File: src/rtl/controle_cronometro.sv
// Stopwatch controller: debounced active-low buttons drive a four-state FSM that
// gates a tenth-of-second prescaler and issues clear/freeze controls to the digit counter.
module controle_cronometro #(
  parameter int DEB_CYCLES  = 500000,
  parameter int TICK_CYCLES = 5000000
) (
  input  logic       clk,
  input  logic       reset,
  input  logic       ButtonIniciar,
  input  logic       ButtonPausar,
  input  logic       ButtonParar,
  input  logic       ButtonReset,
  input  logic       fim,
  output logic       tick,
  output logic       zerar,
  output logic       congelar,
  output logic [1:0] estado
);

  // state     | meaning
  // PARADO    | idle, counter cleared or waiting for start
  // CONTANDO  | prescaler running, ticks issued
  // PAUSADO   | prescaler held, resumable
  // CONGELADO | display frozen, only a clear exits

  localparam int DW = $clog2(DEB_CYCLES + 1);
  localparam int PW = (TICK_CYCLES > 1) ? $clog2(TICK_CYCLES) : 1;
  localparam logic [DW-1:0] DEB_LAST   = DW'(DEB_CYCLES - 1);
  localparam logic [PW-1:0] PRESC_LAST = PW'(TICK_CYCLES - 1);

  localparam int B_INI = 0;
  localparam int B_PAU = 1;
  localparam int B_PAR = 2;
  localparam int B_RST = 3;

  typedef enum logic [1:0] {
    PARADO    = 2'b00,
    CONTANDO  = 2'b01,
    PAUSADO   = 2'b10,
    CONGELADO = 2'b11
  } state_t;

  logic [3:0]    raw;
  logic [3:0]    sync_a;
  logic [3:0]    sync_b;
  logic [3:0]    level;
  logic [3:0]    level_d;
  logic [DW-1:0] deb_cnt [4];
  logic [3:0]    press;

  state_t        state;
  state_t        state_next;
  logic          clear_evt;
  logic [PW-1:0] presc;

  assign raw = {ButtonReset, ButtonParar, ButtonPausar, ButtonIniciar};

  always_ff @(posedge clk) begin
    if (reset) begin
      sync_a  <= '1;
      sync_b  <= '1;
      level   <= '1;
      level_d <= '1;
      for (int i = 0; i < 4; i++) deb_cnt[i] <= '0;
    end else begin
      sync_a  <= raw;
      sync_b  <= sync_a;
      level_d <= level;
      for (int i = 0; i < 4; i++) begin
        if (sync_b[i] == level[i]) begin
          deb_cnt[i] <= '0;
        end else if (deb_cnt[i] == DEB_LAST) begin
          level[i]   <= sync_b[i];
          deb_cnt[i] <= '0;
        end else begin
          deb_cnt[i] <= deb_cnt[i] + 1'b1;
        end
      end
    end
  end

  // Only the falling edge of the accepted level is an event; release is silent.
  assign press = level_d & ~level;

  always_ff @(posedge clk) begin
    if (reset) begin
      state <= PARADO;
      zerar <= 1'b0;
      presc <= '0;
    end else begin
      state <= state_next;
      zerar <= clear_evt;
      if (zerar) begin
        presc <= '0;
      end else if (state == CONTANDO) begin
        presc <= (presc == PRESC_LAST) ? '0 : presc + 1'b1;
      end
    end
  end

  always_comb begin
    state_next = state;
    clear_evt  = 1'b0;
    if (press[B_RST]) begin
      state_next = PARADO;
      clear_evt  = 1'b1;
    end else begin
      case (state)
        PARADO: begin
          if (press[B_INI]) state_next = CONTANDO;
        end
        CONTANDO: begin
          if (fim || press[B_PAR]) state_next = CONGELADO;
          else if (press[B_PAU])   state_next = PAUSADO;
        end
        PAUSADO: begin
          if (press[B_PAR])      state_next = CONGELADO;
          else if (press[B_INI]) state_next = CONTANDO;
        end
        CONGELADO: begin
          state_next = CONGELADO;
        end
      endcase
    end
  end

  always_comb begin
    tick     = (state == CONTANDO) && (presc == PRESC_LAST);
    congelar = (state == CONGELADO);
  end

  assign estado = state;

endmodule
File: config.mk
export PLATFORM = ihp-sg13g2
export DESIGN_NAME = controle_cronometro
export DESIGN_NICKNAME = d
export VERILOG_FILES = /design/src/rtl/controle_cronometro.sv
export SDC_FILE = /design/constraint.sdc
export NUM_CORES = 1
export LEC_CHECK = 0
export ABC_AREA = 1
export BUFFER_PORTS_ARGS = -buffer_cell sg13g2_buf_2
export CORE_UTILIZATION = 38
export DETAILED_ROUTE_END_ITERATION = 7
export HOLD_SLACK_MARGIN = 0.05
export PLACE_DENSITY = 0.65
export SLEW_MARGIN = 25
export SYNTH_ARGS = -nofsm -noshare
export SYNTH_HDL_FRONTEND = slang
export SYNTH_SLANG_ARGS = --single-unit
File: constraint.sdc
create_clock -name clk -period 1.8 [get_ports clk]
set_input_delay 0.36 -clock clk [delete_from_list [all_inputs] [get_ports clk]]
set_output_delay 0.36 -clock clk [all_outputs]
set_load 0.005 [all_outputs]
======== Word-level counts from Yosys, hierarchy flattened ========
Memories as Yosys holds them, arrays and structs flattened.
Index checks and enable logic that the tools add are counted.
storage, ports and cells
  bits in registers ....................... 42
  RAM bits ................................ 76
  bits of input ports ..................... 7
  memories kept ........................... 1
operators by class
  $add $sub $neg .......................... 5
  eq/ne operators ......................... 13
  muxes and demuxes ....................... 65
  bitwise operators ....................... 18
  reductions and logical operators ........ 9
memory list
  name     words  width  rd ports  clocked after memory_dff  write ports  line  source
  deb_cnt  4      19     4         0                         4            48    logic [DW-1:0] deb_cnt [4];
operators by type and width
  kind                                                  count
  2-to-1 mux 19 bit                                     12
  adder 19 x 1 -> 19 bit (second input constant)        4
  equality test 19 bit (second input constant)          4
  2-to-1 mux 1 bit                                      47
  adder 23 x 1 -> 23 bit (second input constant)        1
  equality test 23 bit (second input constant)          1
  2-to-1 mux 23 bit                                     1
  OR 1 bit                                              12
  2-to-1 mux 2 bit                                      4
  one-hot mux 2 bit (4 select lines)                    1
  AND reduction 2 bit                                   4
  AND 4 bit                                             1
  equality test 1 bit                                   4
  equality test 2 bit (second input constant)           2
  inverter 1 bit                                        4
  inverter 4 bit                                        1
  OR reduction 2 bit                                    2
  inequality test 3 bit (second input constant)         1
  equality test 2 x 1 -> 1 bit (second input constant)  1
  zero test 2 bit                                       1
  logical AND 1 bit                                     1
  logical OR 1 bit                                      1

======== Logic depth before layout (Yosys ltp) ========
Gate-level depths: netlist of the first run.
  word-level depth ........................ 7
  mapped depth ............................ 13
  gate-level depth less buffers ........... 13

======== Worst setup path before layout of the first run ========
Ideal clock, no wire load.
  path kind ............................... register to register
  from .................................... reg state[1], in the netlist estado[1]
  to ...................................... reg presc[22]
  arrival ................................. 1.416 ns
  slack ................................... 0.266 ns
  cell stages (with the launch flop) ...... 13
  cells stage by stage .................... dfrbpq_1 inv_8 nand2_2 nor2b_2 nand4_1 nor3_2 nand3_1 nor2_2 nand3_1 nor3_2 nand3_1 nand2_1 nor2_1
on the way
  cells in the longest elaborated chain, start to end .. 1
ends and longest elaborated chain
  element                       line  source
  from (decl)                   51    state_t state;
  from (signal assigned)        91    state <= state_next;
  equality test 2 x 1 -> 1 bit  95    end else if (state == CONTANDO) begin
  to (signal assigned)          96    presc <= (presc == PRESC_LAST) ? '0 : presc + 1'b1;
  to (decl)                     54    logic [PW-1:0] presc;
Every way passes these cells.
A chain may end at the register's enable or synchronous reset.

==> results of run 1 <==
==> cell families after synthesis <==
logic type,share of synthesized area
buffers and inverters,0.06375
DFF,0.5836
other,0.0007327
AOI/OAI and AO/OA,0.02198
and+or+nand+nor,0.3284
xor gates and xnor gates,0.001465
==> cell usage after synthesis <==
master / instances
and2_1: 1
and4_1: 1
nor2b_2: 3
nor2b_1: 11
inv_8: 1
inv_1: 102
nand4_1: 19
or4_1: 1
or2_1: 1
nor4_1: 11
nor3_2: 13
xor2_1: 1
nand2b_1: 13
a221oi_1: 1
nand3_1: 17
nor2_2: 1
nor2_1: 121
o21ai_1: 9
nand3b_1: 3
dfrbpq_1: 118
tiehi: 1
nand2_1: 58
and3_1: 1
nor3_1: 88
nor4_2: 2
nand2_2: 5
a21oi_1: 12
a21o_1: 1
buf_1: 8
==> worst max path at each step <==
stage / startpoint / to / slack [ps] / cells past startpoint
after detailed placement: estado[1] / presc[22] / 140 / 12
after floorplan: estado[1] / presc[22] / 270 / 12
after CTS: estado[1] / presc[22] / 140 / 12
after global routing: presc[5] / presc[22] / -20 / 12
after global placement: estado[1] / presc[22] / 190 / 12
final: deb_cnt[2][0] / deb_cnt[2][18] / 160 / 10
==> registers in the layout, summed over array words and instances, names as in the netlist <==
register,flops
presc,23
level,4
deb_cnt,76
level_d,4
estado,2
sync_b,4
sync_a,4
zerar,1
==> stage by stage <==
stage	cells	area (µm²)	hold slack [ps]	worst slack (ps)	util
final	830	12560	149.3	164.3	0.4920
after CTS	821	12480	138.6	138.8	0.4891
after detailed placement	762	10930	256.7	142.6	0.4280
after floorplan	741	10750	252.6	265.8	-
after global placement	762	10930	255.6	189.0	0.4280
after global routing	830	12560	102.8	-24.27	0.4920
==> what timing repair did <==
action / CTS / global route
setup endpoints to repair: 0 / 11
hold buffers: 0 / 0
setup buffers: 0 / 9
==> final cells by class <==
| cell class | instances | area (µm²) |
|---|---|---|
| clock buffers | 49 | 1504 |
| clock inverters | 10 | 54.43 |
| fillers | 1466 | 12970 |
| inverters | 103 | 573.4 |
| multi-input cells | 394 | 3485 |
| flip-flops and latches | 118 | 5781 |
| tie cells | 118 | 856.4 |
| repair buffers | 38 | 306.6 |
==> power by group through the flow <==
stage	registers [µW]	clock network (µW)	logic, µW
finish	3530	3650	63.3
global route	3530	3860	75.1
CTS	3530	3700	60.9
detailed placement	3550	0	60.7
global placement	3550	0	60.9
floorplan	3550	0	47.1
==> placed cells by master, fill, tap and decap left out, types with 2 or more instances in the layout <==
cell type	synthesis	routed
nand4_1	19	19
nand2_2	5	5
a21oi_1	12	12
buf_8	0	33
dfrbpq_1	118	118
nor3_2	13	13
nand2b_1	13	13
nor4_2	2	2
tiehi	1	118
nand2_1	58	58
buf_1	8	24
nand3_1	17	17
nor2_1	121	121
nor2b_2	3	3
nor4_1	11	11
o21ai_1	9	9
buf_16	0	16
nand3b_1	3	3
buf_2	0	13
nor2b_1	11	11
inv_1	102	112
nor3_1	88	88
==> layer usage <==
metal | up-vias | routed length (µm) | global-route usage
Metal5 | - | 0 | 0
Metal3 | 15 | 5602 | 0.07913
Metal2 | 1676 | 7146 | 0.1185
Metal1 | 2404 | - | -
Metal4 | 0 | 30 | 0
==> worst max-delay path: stages, from the launching register on <==
cell and delay, ps:
dfrbpq_1 200, nand3_1 150, nor3_2 160, nand4_1 180
nor3_2 150, nand4_1 150, buf_2 120, nor4_2 180
nand2_2 80, nand2_1 40, nor2b_1 90
==> results.json, run 1 <==
{
  "tightest_slew_ps": 210.1,
  "combPwrFrac": 0.009,
  "cts_buffer_depth": 3,
  "place_hpwl_um": 9172,
  "io_pins": 12,
  "syn_inst": 624,
  "outcome": "finished with violations",
  "firstDrtPassIters": 6,
  "drive_gt1_frac": 0.1060,
  "internal_power_uw": 6180,
  "cts_tree": "built",
  "synth_area_leaders": "dfrbpq_1 (58%), nor2_1 (8.9%), nor3_1 (8.1%)",
  "worstPathRequired_ps": 2030,
  "seq_area_frac_synth": 0.5836,
  "slew-limit-headroom": 0.9162,
  "worstPathMaxFanout": 4,
  "overflow": 0,
  "htreeDepth": 5,
  "num_vias": 4095,
  "yosys_warnings": 1,
  "hold_path_class": "primary input to flop",
  "clkLatencyLatePin_ps": 370,
  "finalHoldViolations": 0,
  "violations": "max-fanout violations",
  "r2r_end": "deb_cnt[2][18]",
  "startpoint_type": "flop",
  "ir_drop_v": 0.01531,
  "grt_max_degree": 17,
  "netlist_area_um2": 9905,
  "viasPerCell": 4.934,
  "first_iter_violations": 160,
  "place_congestion": 0.4473,
  "finalSetupViolCount": 0,
  "routed_wl_um": 12780,
  "fin_crit_ps": 1636,
  "grt_pass1_vias": 4233,
  "r2r-start": "deb_cnt[2][0]",
  "clk_pin_slew_ps": 20,
  "final_nets": 829,
  "ff2ff_path_depth": 10,
  "post-route-drc-count": 0,
  "area_growth_pct": 26.82,
  "synth_top_area_cell": "dfrbpq_1",
  "antennaDiodeCount": 0,
  "fp.dieW_um": 196.4,
  "drv_fanout": 1,
  "drv_slew": 0,
  "ys_ff_latch": 118,
  "wl_per_cell_um": 15.40,
  "grt_usage": 0.04839,
  "cts_buffers": 49,
  "worstSetupPathType": "flop to flop",
  "regToRegSetupSlack_ps": 160,
  "cp.arrival_ps": 1870,
  "yosys.area.top_type_share": 0.5836,
  "die-area_um2": 38590,
  "start_util": 0.3880,
  "min_to": "sync_a[1]",
  "p_seq_frac": 0.487,
  "grt_pass1_wl_um": 22470,
  "design.core.area_um2": 25530,
  "rows": 42,
  "tap_cells": 0,
  "cts.sinks": 118,
  "ys_types": 29,
  "end_kind": "flop",
  "min-delay-start": "ButtonPausar",
  "cts_resized": 0,
  "leakage_uw": 0.8762,
  "finalCritPeriodShare": 0.9087,
  "cts-root-buf": "buf_8",
  "max_freq_mhz": 611.4,
  "portBuffers": 11,
  "netSwitchingPower_uw": 1054,
  "power_uw": 7236,
  "antenna_found_initial": 0,
  "hold_depth": 2,
  "clockPowerShare": 0.504,
  "maxCapViolCount": 0,
  "die_h_um": 196.4,
  "syn_area_per_cell_um2": 15.87,
  "skew_ps": 20.78,
  "power.density_nw_per_um2": 576.0,
  "p_sw_frac": 0.1457,
  "antenna_left": 0,
  "setup_tns_ps": 0
}
(Power assumes the default switching activity.)
==> inputs of run 2 (changes only) <==
Settings changed: BUFFER_PORTS_ARGS -buffer_cell sg13g2_buf_2 to unset, DONT_BUFFER_PORTS set to 1, GPL_ROUTABILITY_DRIVEN set to 1, PLACE_DENSITY 0.65 to 0.64.
==> results.json, run 2 (same netlist as run 1, synthesis figures left out) <==
{
  "finalCritPeriodShare": 0.9160,
  "netSwitchingPower_uw": 1070,
  "ir_drop_v": 0.009554,
  "clk_pin_slew_ps": 20,
  "drive_gt1_frac": 0.09484,
  "metal3_length_um": 5711,
  "cts_buffer_depth": 3,
  "finalHoldViolations": 0,
  "tightest_slew_ps": 257.2,
  "crit_end": "deb_cnt[2][18]",
  "fp.dieW_um": 196.4,
  "antennaDiodeCount": 0,
  "worst-path-buf-inv": 1,
  "setup_ws_ps": 151.3,
  "htreeDepth": 5,
  "worstPathMaxFanout": 4,
  "largest_reg_flops": 76,
  "final_nets": 832,
  "cts_resized": 0,
  "io_pins": 12,
  "wl_per_cell_um": 16.05,
  "leakage_uw": 0.8655,
  "max_freq_mhz": 606.5,
  "worstSetupPathType": "flop to flop",
  "die-area_um2": 38590,
  "rows": 42,
  "violations": "max-fanout violations",
  "cts_buffers": 49,
  "place_congestion": 0.4479,
  "firstDrtPassIters": 4,
  "multi_input_area_um2": 3485,
  "cp_num_cells": 10,
  "regMostFlops": "deb_cnt",
  "skew_ps": 18.28,
  "grt_pass1_wl_um": 22560,
  "design.core.area_um2": 25530,
  "r2r_end": "deb_cnt[2][18]",
  "clockPowerShare": 0.505,
  "cts_tree": "built",
  "cp.arrival_ps": 1900,
  "maxCapViolCount": 0,
  "fin_util": 0.4933,
  "wl_metal4_um": 40,
  "combPwrFrac": 0.009,
  "drv_slew": 0,
  "crit_path_top_delay_cell": "dfrbpq_1",
  "fin_crit_ps": 1649,
  "layout_common_cells": "nor2_1 (121), dfrbpq_1 (118), tiehi (118)",
  "internal_power_uw": 6181,
  "tap_cells": 0,
  "post-route-drc-count": 0,
  "first_iter_violations": 197,
  "antenna_left": 0,
  "viasPerCell": 4.944,
  "overflow": 0,
  "cts-root-buf": "buf_8",
  "reg.largest.list": "deb_cnt (76), presc (23)",
  "drv_fanout": 1,
  "cp_top_family": "simple AND/OR/NAND/NOR gates",
  "finalSetupViolCount": 0,
  "ff2ff_path_depth": 10,
  "grt_usage": 0.04932,
  "place_ws_ps": 79.12,
  "startpoint_type": "flop",
  "outcome": "finished with violations",
  "portBuffers": 0,
  "p_sw_frac": 0.1475,
  "mostFrequentLayoutCell": "nor2_1",
  "top_layer": "Metal4",
  "regToRegSetupSlack_ps": 150,
  "start_util": 0.3880,
  "ff_latch_area_um2": 5781,
  "crit_chain": "nand3_1 > nor3_2 > nand4_1 > nor3_2 > nand4_1 > buf_2 > nor4_2 > nand2_2 > nand2_1 > nor2b_1",
  "startpoint": "deb_cnt[2][0]",
  "antenna_found_initial": 0,
  "r2r-start": "deb_cnt[2][0]",
  "die_h_um": 196.4,
  "wl_metal2_um": 7620,
  "grt_pass1_vias": 4131,
  "clkLatencyLatePin_ps": 370,
  "area_growth_pct": 27.15,
  "cts.sinks": 118,
  "routed_wl_um": 13370,
  "fill_cells": 1518,
  "end_kind": "flop",
  "worstPathRequired_ps": 2050,
  "place_hpwl_um": 9288,
  "power.density_nw_per_um2": 575.8,
  "num_vias": 4118,
  "crit_path_max_incr_delay_ps": 200,
  "hold_path_class": "primary input to flop",
  "p_seq_frac": 0.486,
  "slew-limit-headroom": 0.8974,
  "grt_max_degree": 17
}
==> run 2: changes by cell type in the layout (fill, tap and decap cells not counted), sizes merged <==
| cell | previous run | this run |
|---|---|---|
| dlygate4sd3 | 0 | 3 |
==> run 2: how the worst min path moves through the flow <==
stage	startpoint	to	slack [ps]	cells past startpoint
finish	ButtonPausar	sync_a[1]	100	1
floorplan	sync_a[0]	sync_b[0]	250	1
global route	reset	level[2]	60	2
global placement	sync_a[3]	sync_b[3]	260	1
detailed placement	sync_a[3]	sync_b[3]	260	1
CTS	ButtonReset	sync_a[3]	50	1
==> run 2: final cells by class <==
cell class	instances	share of cell area
timing repair buffer	41	0.02694
clock inverter	10	0.004322
sequential	118	0.4590
clock buffer	49	0.1194
multi-input combinational	394	0.2768
inverter	103	0.04553
tie	118	0.06800
==> run 2: power by group through the flow <==
stage	clock network, µW	registers (µW)	logic, µW
floorplan	0	3550	47.1
global placement	0	3550	55.5
detailed placement	0	3550	55.6
CTS	3720	3530	55.7
global route	3860	3530	74.4
finish	3660	3530	62.9
==> run 2: what timing repair did <==
action                     in CTS  in global routing
hold endpoints to repair        0                  3
hold buffers                    0                  3
setup endpoints to repair       0                 18
setup buffers                   0                 20
==> run 2: through the flow <==
step | TNS, ps | power (µW) | cell area [µm²] | hold slack [ps] | std cells
after floorplan | 0 | 3599 | 10750 | 252.6 | 741
after global placement | 0 | 3608 | 10830 | 257.0 | 751
after detailed placement | 0 | 3608 | 10830 | 256.7 | 751
after CTS | 0 | 7303 | 12390 | 54.38 | 810
after global routing | -47.12 | 7463 | 12590 | 56.55 | 833
final | 0 | 7252 | 12590 | 97.42 | 833
==> run 2: routing by layer <==
layer | global-route usage | up-vias
Metal5 | 0 | -
Metal4 | 0 | 0
Metal2 | 0.1232 | 1706
Metal3 | 0.07877 | 12
Metal1 | - | 2400
